### config.mk
export PLATFORM = ihp-sg13g2
export DESIGN_NAME = mem_range_reader_flat
export DESIGN_NICKNAME = d
export VERILOG_FILES = /design/src/rtl/mem_reader_pkg.sv /design/src/rtl/mem_range_reader_if.sv /design/src/rtl/mem_reader_skid.sv /design/src/rtl/mem_range_reader.sv /design/src/flat_wrapper.sv
export SDC_FILE = /design/constraint.sdc
export NUM_CORES = 1
export LEC_CHECK = 0
export BUFFER_PORTS_ARGS = -buffer_cell sg13g2_buf_2
export CORE_MARGIN = 25
export CORE_UTILIZATION = 55
export CTS_CLUSTER_DIAMETER = 30
export CTS_CLUSTER_SIZE = 5
export DETAILED_ROUTE_END_ITERATION = 8
export PLACE_DENSITY = 0.79
export SYNTH_ARGS = -nofsm -noshare
export SYNTH_HDL_FRONTEND = slang
export SYNTH_SLANG_ARGS = --single-unit
### constraint.sdc
create_clock -name clk -period 1.8 [get_ports clk]
set_clock_uncertainty 0.2 [all_clocks]
set_input_delay 0.18 -clock clk [delete_from_list [all_inputs] [get_ports clk]]
set_output_delay 0.18 -clock clk [all_outputs]
set_load 0.02 [all_outputs]
### src/rtl/mem_reader_pkg.sv
// Shared definitions for the memory range reader.
//  - DEPTH/AW/DW: memory geometry (DEPTH entries of DW bits, AW address bits)
//  - state_e:     reader FSM states
//  - beat_t:      one output beat (byte, its address, final-address flag)
// Optional feature macro: MEM_READER_SKIP_UNDEF_EN (see mem_range_reader.sv).
package mem_reader_pkg;

  localparam int unsigned DEPTH = 4096;
  localparam int unsigned AW    = 12;
  localparam int unsigned DW    = 8;

  typedef enum logic [1:0] {
    StIdle,
    StRun,
    StDrain
  } state_e;

  typedef struct packed {
    logic [DW-1:0] data;
    logic [AW-1:0] addr;
    logic          last;
  } beat_t;

endpackage

### src/rtl/mem_range_reader_if.sv
// Bus bundle of the memory range reader: command handshake, RAM read port,
// output beat stream and completion/status.
//  master: the reader (accepts commands, drives RAM reads, sources beats)
//  slave:  the environment (issues commands, RAM model, consumer)
interface mem_range_reader_if;
  import mem_reader_pkg::*;

  logic          cmd_valid;
  logic          cmd_ready;
  logic [AW-1:0] cmd_addr;
  logic [AW:0]   cmd_len;
  logic          mem_ren;
  logic [AW-1:0] mem_raddr;
  logic [DW-1:0] mem_rdata;
  logic          out_valid;
  logic          out_ready;
  logic [DW-1:0] out_data;
  logic [AW-1:0] out_addr;
  logic          out_undef;
  logic          out_last;
  logic          done;
  logic [AW:0]   undef_cnt;

  modport master (
    input  cmd_valid, cmd_addr, cmd_len, mem_rdata, out_ready,
    output cmd_ready, mem_ren, mem_raddr, out_valid, out_data, out_addr,
           out_undef, out_last, done, undef_cnt
  );

  modport slave (
    output cmd_valid, cmd_addr, cmd_len, mem_rdata, out_ready,
    input  cmd_ready, mem_ren, mem_raddr, out_valid, out_data, out_addr,
           out_undef, out_last, done, undef_cnt
  );

endinterface

### src/rtl/mem_reader_skid.sv
// Two-entry valid/ready buffer of beat_t with a pass-through path when empty,
// so a beat can leave in the same cycle it arrives.
//  clk_i, rst_ni   clock, asynchronous active-low reset
//  in_valid_i/in_beat_i    incoming beat (always accepted; the producer's
//                          issue credit guarantees there is room)
//  out_valid_o/out_ready_i/out_beat_o  downstream handshake
//  occ_o           number of stored beats (0..2)
module mem_reader_skid
  import mem_reader_pkg::*;
(
  input  logic       clk_i,
  input  logic       rst_ni,
  input  logic       in_valid_i,
  input  beat_t      in_beat_i,
  output logic       out_valid_o,
  input  logic       out_ready_i,
  output beat_t      out_beat_o,
  output logic [1:0] occ_o
);

  beat_t      mem_q [2];
  beat_t      mem_d [2];
  logic       wr_ptr_q, wr_ptr_d;
  logic       rd_ptr_q, rd_ptr_d;
  logic [1:0] cnt_q, cnt_d;
  logic       empty, push, pop_mem;

  assign empty       = (cnt_q == 2'd0);
  assign out_valid_o = !empty || in_valid_i;
  assign out_beat_o  = empty ? in_beat_i : mem_q[rd_ptr_q];
  // A beat consumed straight off the input is never stored.
  assign push        = in_valid_i && !(empty && out_ready_i);
  assign pop_mem     = !empty && out_ready_i;
  assign occ_o       = cnt_q;

  always_comb begin
    mem_d = mem_q;
    if (push) mem_d[wr_ptr_q] = in_beat_i;
    wr_ptr_d = wr_ptr_q ^ push;
    rd_ptr_d = rd_ptr_q ^ pop_mem;
    cnt_d    = cnt_q + 2'(push) - 2'(pop_mem);
  end

  always_ff @(posedge clk_i or negedge rst_ni) begin
    if (!rst_ni) begin
      mem_q    <= '{default: '0};
      wr_ptr_q <= 1'b0;
      rd_ptr_q <= 1'b0;
      cnt_q    <= 2'd0;
    end else begin
      mem_q    <= mem_d;
      wr_ptr_q <= wr_ptr_d;
      rd_ptr_q <= rd_ptr_d;
      cnt_q    <= cnt_d;
    end
  end

endmodule

### src/rtl/mem_range_reader.sv
// Walks an address range of a DEPTH x DW sync-read RAM and streams each byte
// out with its address; bit 0 of a byte marks it undefined and is counted.
//  clk, rst_n  clock, asynchronous active-low reset
//  bus         mem_range_reader_if.master: cmd_*, mem_*, out_*, done, undef_cnt
// Macro MEM_READER_SKIP_UNDEF_EN: undefined bytes are counted but not emitted.
module mem_range_reader
  import mem_reader_pkg::*;
(
  input  logic                clk,
  input  logic                rst_n,
  mem_range_reader_if.master  bus
);

  state_e        state_q, state_d;
  logic [AW-1:0] raddr_q, raddr_d;
  logic [AW:0]   rem_q, rem_d;
  logic          pend_q, pend_d;
  logic [AW-1:0] pend_addr_q, pend_addr_d;
  logic          pend_last_q, pend_last_d;
  logic [AW:0]   undef_cnt_q, undef_cnt_d;

  logic       accept, issue, cap_valid, sk_valid;
  logic [1:0] occ, inflight;
  beat_t      cap_beat, sk_beat;

  assign bus.cmd_ready = (state_q == StIdle) && rst_n;
  assign accept        = bus.cmd_valid && bus.cmd_ready;

  // At most two beats outstanding (in the RAM pipe or buffered).
  assign inflight  = {1'b0, pend_q} + occ;
  assign issue     = (state_q == StRun) && (inflight < 2'd2);
  assign bus.mem_ren   = issue;
  assign bus.mem_raddr = raddr_q;

`ifdef MEM_READER_SKIP_UNDEF_EN
  assign cap_valid = pend_q && !bus.mem_rdata[0];
`else
  assign cap_valid = pend_q;
`endif
  assign cap_beat = '{data: bus.mem_rdata, addr: pend_addr_q, last: pend_last_q};

  always_comb begin
    state_d     = state_q;
    raddr_d     = raddr_q;
    rem_d       = rem_q;
    pend_d      = issue;
    pend_addr_d = pend_addr_q;
    pend_last_d = pend_last_q;
    undef_cnt_d = undef_cnt_q;

    if (issue) begin
      pend_addr_d = raddr_q;
      pend_last_d = (rem_q == (AW+1)'(1));
    end
    if (pend_q && bus.mem_rdata[0] && (undef_cnt_q != (AW+1)'(DEPTH))) begin
      undef_cnt_d = undef_cnt_q + (AW+1)'(1);
    end

    case (state_q)
      StIdle: begin
        if (accept) begin
          raddr_d     = bus.cmd_addr;
          rem_d       = bus.cmd_len;
          undef_cnt_d = '0;
          state_d     = (bus.cmd_len == '0) ? StDrain : StRun;
        end
      end
      StRun: begin
        if (issue) begin
          raddr_d = raddr_q + AW'(1);  // wraps modulo DEPTH
          rem_d   = rem_q - (AW+1)'(1);
          if (rem_q == (AW+1)'(1)) state_d = StDrain;
        end
      end
      StDrain: begin
        if (!pend_q && (occ == 2'd0)) state_d = StIdle;
      end
      default: state_d = StIdle;
    endcase
  end

  always_ff @(posedge clk or negedge rst_n) begin
    if (!rst_n) begin
      state_q     <= StIdle;
      raddr_q     <= '0;
      rem_q       <= '0;
      pend_q      <= 1'b0;
      pend_addr_q <= '0;
      pend_last_q <= 1'b0;
      undef_cnt_q <= '0;
    end else begin
      state_q     <= state_d;
      raddr_q     <= raddr_d;
      rem_q       <= rem_d;
      pend_q      <= pend_d;
      pend_addr_q <= pend_addr_d;
      pend_last_q <= pend_last_d;
      undef_cnt_q <= undef_cnt_d;
    end
  end

  mem_reader_skid u_skid (
    .clk_i       (clk),
    .rst_ni      (rst_n),
    .in_valid_i  (cap_valid),
    .in_beat_i   (cap_beat),
    .out_valid_o (sk_valid),
    .out_ready_i (bus.out_ready),
    .out_beat_o  (sk_beat),
    .occ_o       (occ)
  );

  assign bus.out_valid = sk_valid;
  assign bus.out_data  = sk_beat.data;
  assign bus.out_addr  = sk_beat.addr;
  assign bus.out_last  = sk_beat.last;
  assign bus.out_undef = sk_beat.data[0];
  // Drain completes only once nothing is in flight, so done never meets a handshake.
  assign bus.done      = (state_q == StDrain) && !pend_q && (occ == 2'd0);
  assign bus.undef_cnt = undef_cnt_q;

endmodule

### src/flat_wrapper.sv
// flat-port wrapper written by rule: the top's interface ports become plain ports
module mem_range_reader_flat import mem_reader_pkg::*;
  (clk, rst_n, bus_cmd_valid, bus_cmd_addr, bus_cmd_len, bus_mem_rdata, bus_out_ready, bus_cmd_ready, bus_mem_ren, bus_mem_raddr, bus_out_valid, bus_out_data, bus_out_addr, bus_out_undef, bus_out_last, bus_done, bus_undef_cnt);
  mem_range_reader_if bus_i ();
  input  logic clk;
  input  logic rst_n;
  input wire logic [$bits(bus_i.cmd_valid)-1:0] bus_cmd_valid;
  input wire logic [$bits(bus_i.cmd_addr)-1:0] bus_cmd_addr;
  input wire logic [$bits(bus_i.cmd_len)-1:0] bus_cmd_len;
  input wire logic [$bits(bus_i.mem_rdata)-1:0] bus_mem_rdata;
  input wire logic [$bits(bus_i.out_ready)-1:0] bus_out_ready;
  output wire logic [$bits(bus_i.cmd_ready)-1:0] bus_cmd_ready;
  output wire logic [$bits(bus_i.mem_ren)-1:0] bus_mem_ren;
  output wire logic [$bits(bus_i.mem_raddr)-1:0] bus_mem_raddr;
  output wire logic [$bits(bus_i.out_valid)-1:0] bus_out_valid;
  output wire logic [$bits(bus_i.out_data)-1:0] bus_out_data;
  output wire logic [$bits(bus_i.out_addr)-1:0] bus_out_addr;
  output wire logic [$bits(bus_i.out_undef)-1:0] bus_out_undef;
  output wire logic [$bits(bus_i.out_last)-1:0] bus_out_last;
  output wire logic [$bits(bus_i.done)-1:0] bus_done;
  output wire logic [$bits(bus_i.undef_cnt)-1:0] bus_undef_cnt;
  assign bus_i.cmd_valid = bus_cmd_valid;
  assign bus_i.cmd_addr = bus_cmd_addr;
  assign bus_i.cmd_len = bus_cmd_len;
  assign bus_i.mem_rdata = bus_mem_rdata;
  assign bus_i.out_ready = bus_out_ready;
  assign bus_cmd_ready = bus_i.cmd_ready;
  assign bus_mem_ren = bus_i.mem_ren;
  assign bus_mem_raddr = bus_i.mem_raddr;
  assign bus_out_valid = bus_i.out_valid;
  assign bus_out_data = bus_i.out_data;
  assign bus_out_addr = bus_i.out_addr;
  assign bus_out_undef = bus_i.out_undef;
  assign bus_out_last = bus_i.out_last;
  assign bus_done = bus_i.done;
  assign bus_undef_cnt = bus_i.undef_cnt;
  mem_range_reader u_core (.clk(clk), .rst_n(rst_n), .bus(bus_i));
endmodule
==> run metrics, run 1 <==
crit path cell chain nand3_1 > a21oi_2 > buf_2 > buf_2 > buf_2; VDD IR max 7530 uV; routability cong. 0.520; fin crit period 1.68 ns; Top delay family on crit path buffers and inverters; GRT Overall Usage 7.74%; Comb power frac 36.4%; Die ar. 33100 um2; share of cells above drive strength 1 18.7%; Die Y 182 um; Via density 6.24; Mapped Cells 528; worst-skew pair later-pin latency 0.34 ns; Worst slew margin 83.9%; via count 4370; hold_ws 0.0104 ns; fin. max-slew vios 0; critical path type reg2out; Nets 727; synth warn 1; CP bufs+invs 3; most frequent cell on the critical path buf_2; CTS Sinks 100; Min-Delay Path Class in2reg; critical path required time 1.42 ns; Syn-to-layout area delta 18.3%; crit path max fanout 8; #FFs+latches synth 100; Peak Freq 595 MHz; Root Driver buf_4; Netlist cell types 34; RSZ-0062 raised after global routing false; first-pass GRT wire length 29800 um; Clock transition at path regs 0.04 ns; Least-Margin Pin Slew 0.403 ns; Power Internal 6590 uW; pins over their fanout limit 1; Syn Nets 565; critical path endpoint category output pin; total grt overflow 0; Max Cap Viol 0; outcome finished with violations; clk buf depth 2; initial antenna violation count 0; CP arrival 1.30 ns; critical path's largest stage delay 0.26 ns; Leak 0.418 uW; CORE AREA 16800 um2; Final ANT Viol Nets 0; share of power burned in registers 50.4%; FILL cells 821; switch share 30.4%; routed wire length 18800 um; IO Port Bufs 87; total CTS buffers 17; row cnt 34; endpoints failing hold 0; violated checks max-fanout violations; Initial DRT Pass Iterations 4; H-tree level count 4; HPWL Detailed 14400 um; CP max stage cell dfrbpq_1; CTS tree built; Tapcells 0; setup TNS 0 ns; Initial Util 56.7%; Synth Cell Area 9560 um2; P_sw 2880 uW; most common flop cell mapped by yosys dfrbpq_1; # IOs 88; Clk pwr share 13.2%; Pwr Density 838 nW/um2; Avg WL per Cell 26.8 um; Die X 182 um; vias in the first global route 4447; Seq/Total Area, Yosys 51.3%; Setup-failing EPs final 0; startpoint types register; DR iter-0 viols 259; period utilisation layout 93.4%; Antenna Cells 0; largest net degree at the start of global routing 17; DRC errors left 0; Syn Area/Cell 18.1 um2
-- per-stage QoR --
stage | utilization [%] | area [um2] | setup WS (ns) | total power [uW] | cells
2_1_floorplan | - | 9560 | 0.473 | 7330 | 528
3_3_place_gp | 60.7 | 10200 | 0.252 | 8060 | 634
3_5_place_dp | 60.7 | 10200 | 0.158 | 8180 | 634
4_1_cts | 67.0 | 11300 | 0.0255 | 9500 | 700
5_1_grt | 67.1 | 11300 | 0.00402 | 10000 | 700
6_report | 67.1 | 11300 | 0.119 | 9470 | 700
-- cell usage after synthesis (all sizes together) (6+ instances only) --
library cell | n | share of area, %
nor3 | 12 | 1.2
nand2 | 40 | 3.1
mux2 | 54 | 10
and2 | 9 | 0.85
and4 | 7 | 1.1
nand4 | 14 | 1.6
xor2 | 7 | 1.1
xnor2 | 8 | 1.2
o21ai | 56 | 5.3
nor2 | 40 | 3.2
nor2b | 22 | 2.1
nor4 | 11 | 1.6
inv | 21 | 1.2
dfrbpq | 100 | 51
buf | 42 | 6.0
a21oi | 42 | 4.0
a221oi | 6 | 0.91
a22oi | 8 | 0.91
nand3 | 12 | 1.1
-- worst paths after layout --
check / from / end / slack [ns] / cells after the start
max in group asynchronous: rst_n / u_core.u_skid.mem_q[2] / 0.26 / 6
min in group asynchronous: rst_n / u_core.bus.undef_cnt[10] / 0.25 / 2
max: u_core.u_skid.occ_o[1] / bus_mem_ren / 0.12 / 5
min: bus_cmd_valid / u_core.bus.mem_raddr[7] / 0.01 / 4
min reg2reg: u_core.u_skid.mem_q[0] / u_core.u_skid.mem_q[0] / 0.09 / 2
max reg2reg: u_core.state_q[0] / u_core.rem_q[6] / 0.30 / 6
-- worst reg2reg max path, stage by stage, from the launching register on --
cell and delay [ns]:
dfrbpq_2 0.23, nor2_2 0.10, and3_1 0.23, or2_1 0.18, buf_1 0.21, nor2_1 0.08, nor4_2 0.13
-- cells in the final DEF, fill, tap and decap left out, drive strengths merged --
cell type    count
a21oi           42
nor3            12
xor2             7
and3             4
dfrbpq         100
mux2            54
nor4            11
a21o             5
o21ai           56
or2              3
nor2            40
inv             33
nor2b           22
nand3           12
dlygate4sd3     36
buf            166
a221oi           6
and2             9
nand2b           5
and4             7
nand2           40
xnor2            8
nand4           14
a22oi            8
-- layout make-up --
cell class / instances / area, um2 / share of cell area, %
repair buffers: 185 / 1850 / 16.4
clock buffers: 17 / 392 / 3.47
multi-input cells: 365 / 3980 / 35.2
flip-flops and latches: 100 / 4900 / 43.4
clock inverters: 12 / 65.3 / 0.578
inverters: 21 / 114 / 1.01
-- cells by family (layout without fill, tap and decap cells) --
group / count (synthesis) / in the layout / synth area share (%)
xor gates and xnor gates: 15 / 15 / 2.28
muxes: 54 / 54 / 10.3
DFF: 100 / 100 / 51.3
buffers and inverters: 63 / 235 / 7.18
and+or+nand+nor: 179 / 179 / 17.1
AOI/OAI and AO/OA: 117 / 117 / 11.8
-- metal layers --
| layer | vias up | wire length (um) | track usage (%) |
|---|---|---|---|
| Metal1 | 2256 | - | - |
| Metal2 | 1999 | 10400 | 20.9 |
| Metal3 | 115 | 7780 | 11.2 |
| Metal4 | 0 | 575 | 0 |
| Metal5 | - | 0 | 0 |
-- flip-flops by register name, indices dropped and copies added (netlist names) --
register                count
u_core.pend_last_q          1
u_core.rem_q               13
u_core.cap_valid            1
u_core.bus.mem_raddr       12
u_core.u_skid.wr_ptr_q      1
u_core.pend_addr_q         12
u_core.bus.undef_cnt       13
u_core.u_skid.mem_q        42
u_core.u_skid.occ_o         2
u_core.state_q              2
u_core.u_skid.rd_ptr_q      1
-- power groups by stage --
stage          Clock, uW  Combinational (uW)  Sequential [uW]
2_1_floorplan          0                2630             4690
3_3_place_gp           0                3300             4750
3_5_place_dp           0                3370             4800
4_1_cts             1270                3460             4770
5_1_grt             1360                3820             4860
6_report            1250                3450             4770
-- repair_timing --
item	4_1_cts	5_1_grt
gates resized for setup	5	8
endpoints found under the setup margin	12	14
endpoints found under the hold margin	50	0
pin swaps	0	1
hold buffers	36	0
setup buffers	1	0
(Power assumes the default switching activity.)
==> inputs of run 2 (changes only) <==
--- a/config.mk
+++ b/config.mk
@@ -15,3 +15,4 @@
 export SYNTH_ARGS = -nofsm -noshare
 export SYNTH_HDL_FRONTEND = slang
 export SYNTH_SLANG_ARGS = --single-unit
+export TNS_END_PERCENT = 20
==> constraint.sdc (replaced) <==
create_clock -name clk -period 2.05 [get_ports clk]
set_clock_uncertainty 0.2 [all_clocks]
set_input_delay 0.205 -clock clk [delete_from_list [all_inputs] [get_ports clk]]
set_output_delay 0.205 -clock clk [all_outputs]
set_load 0.02 [all_outputs]
==> run metrics, run 2 (same netlist as run 1, synthesis figures left out) <==
outcome finished with violations; violated checks max-fanout violations; largest net degree at the start of global routing 17; DRC errors left 0; HPWL Detailed 14500 um; Nets 719; GRT Overall Usage 7.99%; CP max stage cell dfrbpq_1; Multi-input gate area 3980 um2; via count 4355; period utilisation layout 91.7%; critical path type reg2out; Die Y 182 um; fin crit period 1.88 ns; H-tree level count 4; Least-Margin Pin Slew 0.404 ns; Clock transition at path regs 0.04 ns; placed cells 628; CP arrival 1.47 ns; Via density 6.29; Min-Delay Path Class in2reg; crit path max fanout 8; routability cong. 0.520; Pwr Density 742 nW/um2; Max Cap Viol 0; CTS Sinks 100; Final ANT Viol Nets 0; routed wire length 19400 um; share of cells above drive strength 1 17.5%; RSZ-0062 raised after global routing false; CTS tree built; crit path cell chain nor2_2 > buf_2 > buf_1 > buf_1 > nand2_1 > o21ai_1 > buf_2; Tapcells 0; IO Port Bufs 87; Setup-failing EPs final 0; leading cell types in the layout, fill and taps excluded dfrbpq_1, buf_2, o21ai_1; clk buf depth 2; Antenna Cells 0; fin cells 692; postcts setup bufs 0; worst-skew pair later-pin latency 0.33 ns; first-pass GRT wire length 30600 um; Die X 182 um; critical path required time 1.64 ns; Peak Freq 532 MHz; Die ar. 33100 um2; Syn-to-layout area delta 17.3%; endpoints failing hold 0; Worst slew margin 83.9%; leading cell type in the layout, fill and taps excluded dfrbpq_1; max FFs per register 42; total CTS buffers 17; VDD IR max 12800 uV; critical path endpoint category output pin; pins over their fanout limit 1; FILL cells 798; largest reg by FF count u_core.u_skid.mem_q; initial antenna violation count 0; Leak 0.430 uW; Root Driver buf_4; fin. max-slew vios 0; Avg WL per Cell 28.1 um; CORE AREA 16800 um2; setup TNS 0 ns; critical path's largest stage delay 0.26 ns; DR iter-0 viols 263; row cnt 34; total grt overflow 0; Initial Util 56.7%; register area 4900 um2; # IOs 88; Initial DRT Pass Iterations 4; vias in the first global route 4496; startpoint types register
## run 2: per-stage QoR
step | utilization (%) | hold slack (ns) | total power, uW | cell area [um2] | setup WS, ns
2_1_floorplan | - | 0.0626 | 6430 | 9560 | 0.723
3_3_place_gp | 60.4 | 0.0721 | 7040 | 10200 | 0.367
3_5_place_dp | 60.4 | 0.0892 | 7160 | 10200 | 0.330
4_1_cts | 66.5 | 0.0435 | 8330 | 11200 | 0.0870
5_1_grt | 66.6 | 0.0811 | 8770 | 11200 | 0.0307
6_report | 66.6 | 0.0531 | 8320 | 11200 | 0.171
## run 2: what timing repair did
item | 4_1_cts | 5_1_grt
pin swaps | 0 | 0
hold endpoints to repair | 51 | 0
gates resized for setup | 1 | 2
endpoints found under the setup margin | 1 | 5
hold buffers | 35 | 0
## run 2: worst max-delay path: cells and delay by family (launching register included)
| kind | cells | cell delay, ns |
|---|---|---|
| buffers and inverters | 4 | 0.59 |
| flip-flops | 1 | 0.26 |
| AND/OR/NAND/NOR | 2 | 0.25 |
| AO/OA/AOI/OAI | 1 | 0.05 |
## run 2: cell type report
cell class                      instances  share of cell area [%]
Multi-Input combinational cell        365                    35.5
Timing Repair Buffer                  177                    15.7
Clock buffer                           17                    3.50
Clock inverter                         12                   0.583
Sequential cell                       100                    43.7
Inverter                               21                    1.02
## run 2: where the power goes
group	internal [uW]	switching, uW	total, uW
Sequential	3750	461	4210
Clock	606	484	1090
Combinational	1390	1630	3010
Total	5740	2570	8320
## run 2: worst paths after layout
path	to	cells past startpoint	start	slack [ns]
hold / removal	u_core.bus.mem_raddr[1]	4	bus_cmd_valid	0.05
min in group asynchronous	u_core.bus.undef_cnt[2]	2	rst_n	0.28
hold reg to reg	u_core.u_skid.mem_q[0]	2	u_core.u_skid.mem_q[0]	0.10
setup / recovery	bus_out_addr[1]	7	u_core.u_skid.occ_o[0]	0.17
setup reg to reg	u_core.rem_q[9]	6	u_core.state_q[1]	0.32
max in group asynchronous	u_core.u_skid.mem_q[38]	7	rst_n	0.30
## run 2: routing by layer
layer / wire, um / global-route usage (%) / up-vias
Metal1: - / - / 2235
Metal2: 11100 / 21.5 / 2014
Metal3: 7810 / 11.5 / 102
Metal4: 556 / 0.148 / 4
Metal5: 27 / 0 / -
==> inputs of run 3 (changes only) <==
--- a/config.mk
+++ b/config.mk
@@ -5,13 +5,14 @@
 export SDC_FILE = /design/constraint.sdc
 export NUM_CORES = 1
 export LEC_CHECK = 0
+export ABC_AREA = 1
 export BUFFER_PORTS_ARGS = -buffer_cell sg13g2_buf_2
 export CORE_MARGIN = 25
 export CORE_UTILIZATION = 55
 export CTS_CLUSTER_DIAMETER = 30
 export CTS_CLUSTER_SIZE = 5
 export DETAILED_ROUTE_END_ITERATION = 8
-export PLACE_DENSITY = 0.79
+export PLACE_DENSITY = 0.8
 export SYNTH_ARGS = -nofsm -noshare
 export SYNTH_HDL_FRONTEND = slang
 export SYNTH_SLANG_ARGS = --single-unit
==> run metrics, run 3 <==
Initial Util 57.0%; first-pass GRT wire length 29700 um; Syn Area/Cell 15.3 um2; critical path endpoint category register; Die ar. 31800 um2; crit path cell chain nor3_2 > nand2_1 > nor2_1 > inv_1 > nor2_1 > nand2b_1 > nor2_1 > inv_1 > nor3_2 > nand3_1 > o21ai_1 > a22oi_1; largest reg by FF count u_core.u_skid.mem_q; via count 4734; total CTS buffers 17; Leak 0.378 uW; Max Cap Viol 0; crit path max fanout 4; top cell type's share of synthesized area 54.0%; # IOs 88; synth warn 1; RSZ-0062 raised after global routing false; Least-Margin Pin Slew 0.293 ns; Mapped Cells 593; setup TNS 0 ns; DRC errors left 0; violated checks max-fanout violations; #FFs+latches synth 100; Setup-failing EPs final 0; leading cell types in the layout, fill and taps excluded nand2_1, dfrbpq_1, o21ai_1; Worst slew margin 88.3%; CP arrival 1.83 ns; fin. max-slew vios 0; list of most frequent post-synthesis cells nand2_1, dfrbpq_1, o21ai_1, inv_1, a21oi_1; Via density 6.12; Clock transition at path regs 0.04 ns; Antenna Cells 0; HPWL Detailed 14700 um; critical path required time 2.06 ns; outcome finished with violations; IO Port Bufs 87; P_sw 2690 uW; routability cong. 0.515; VDD IR max 15200 uV; Top delay family on crit path simple AND/OR/NAND/NOR gates; row cnt 33; Cell Area, Placed 10000 um2; post-route cell area 11100 um2; most common flop cell mapped by yosys dfrbpq_1; Comb power frac 35.9%; top post-synthesis cells by area dfrbpq_1, nand2_1, o21ai_1; Seq/Total Area, Yosys 54.0%; fin crit period 1.82 ns; largest net degree at the start of global routing 17; worst-skew pair later-pin latency 0.34 ns; Synth Cell Area 9070 um2; share of cells above drive strength 1 16.4%; Power Internal 5440 uW; Tapcells 0; most frequent cell on the critical path nor2_1; startpoint types register; max FFs per register 42; register area 4900 um2; CP max stage cell dfrbpq_1; Syn Nets 630; GRT Overall Usage 8.09%; CTS Sinks 100; Peak Freq 550 MHz; Die Y 178 um; CP bufs+invs 2; clk buf depth 2; Yosys top cell by area dfrbpq_1; CORE AREA 15900 um2; hold_ws 0.0911 ns; total grt overflow 0; pins over their fanout limit 1; FILL cells 762; initial antenna violation count 0; switch share 33.1%; Syn-to-layout area delta 22.1%; Initial DRT Pass Iterations 4; DR iter-0 viols 296; leading cell type in the layout, fill and taps excluded nand2_1; critical path's largest stage delay 0.20 ns; Min-Delay Path Class reg2reg; Final ANT Viol Nets 0; Netlist cell types 33; Multi-input gate area 3530 um2; CTS tree built; Pwr Density 734 nW/um2; Die X 178 um; Avg WL per Cell 24.3 um; H-tree level count 4; endpoints failing hold 0; share of power burned in registers 50.7%; period utilisation layout 88.7%; Clk pwr share 13.3%; Nets 800; vias in the first global route 4695; routed wire length 18800 um; most common cell in the netlist nand2_1; Root Driver buf_4; critical path type reg2reg
-- run 3: cell count changes after synthesis, moves of 10 or more --
| cell | change |
|---|---|
| nor2b_1 | -16 |
| nand2_1 | +74 |
| nand4_1 | -10 |
| o21ai_1 | +33 |
| inv_1 | +39 |
| a22oi_1 | +28 |
| mux2_1 | -52 |
| buf_1 | +11 |
-- run 3: per-stage QoR --
| stage | instances | utilization [%] | setup WS [ns] | power (uW) |
|---|---|---|---|---|
| 3_3_place_gp | 708 | 63.0 | 0.338 | 6880 |
| 3_5_place_dp | 708 | 63.0 | 0.279 | 7010 |
| 4_1_cts | 773 | 69.5 | 0.138 | 8160 |
| 5_1_grt | 773 | 69.5 | 0.0430 | 8630 |
| 6_report | 773 | 69.5 | 0.233 | 8130 |
| 2_1_floorplan | 593 | - | 0.438 | 5980 |
-- run 3: power groups by stage --
stage	Clock (uW)	Sequential, uW	Combinational [uW]
finish	1080	4120	2920
global route	1180	4190	3250
CTS	1110	4120	2930
detailed placement	0	4150	2860
global placement	0	4120	2760
floorplan	0	4120	1870
-- run 3: cell families after synthesis --
group           count (synthesis)  synth area share (%)
simple gates                  215                  19.4
compound gates                175                  18.6
flops                         100                  54.0
buf+inv                        98                  7.16
xor+xnor                        5                 0.800
-- run 3: final cells by class --
cell class              count  share of cell area [%]
inverters                  64                    3.31
clock inverters            12                   0.590
flip-flops and latches    100                    44.2
clock buffers              17                    3.54
repair buffers            185                    16.5
multi-input cells         395                    31.8
-- run 3: worst register-to-register path, stage by stage (launching register included) --
cell      delay (ns)
dfrbpq_1        0.20
nor3_2          0.13
nand2_1         0.11
nor2_1          0.15
inv_1           0.09
nor2_1          0.10
nand2b_1        0.12
nor2_1          0.11
inv_1           0.10
nor3_2          0.11
nand3_1         0.13
o21ai_1         0.06
a22oi_1         0.06
-- run 3: path summary, 6_finish.rpt --
check / start / end / slack, ns / cells past startpoint
worst max-delay path: u_core.rem_q[1] / u_core.rem_q[12] / 0.23 / 12
worst min-delay path: u_core.pend_addr_q[3] / u_core.pend_addr_q[3] / 0.09 / 2
worst max register to register: u_core.rem_q[1] / u_core.rem_q[12] / 0.23 / 12
worst min register to register: u_core.pend_addr_q[3] / u_core.pend_addr_q[3] / 0.09 / 2
max in group asynchronous: rst_n / u_core.pend_addr_q[8] / 0.37 / 6
min in group asynchronous: rst_n / u_core.bus.undef_cnt[5] / 0.25 / 2
-- run 3: layer usage --
layer   GRT usage, %  vias up  wire, um
Metal5             0        -         0
Metal4         0.244        0       704
Metal3          12.0      133      7940
Metal2          21.2     2184     10200
Metal1             -     2417         -
-- run 3: what timing repair did --
item,CTS,global route
hold buffers,36,0
endpoints found under the setup margin,0,2
hold endpoints to repair,51,0
setup buffers,0,0
gates resized for setup,0,1
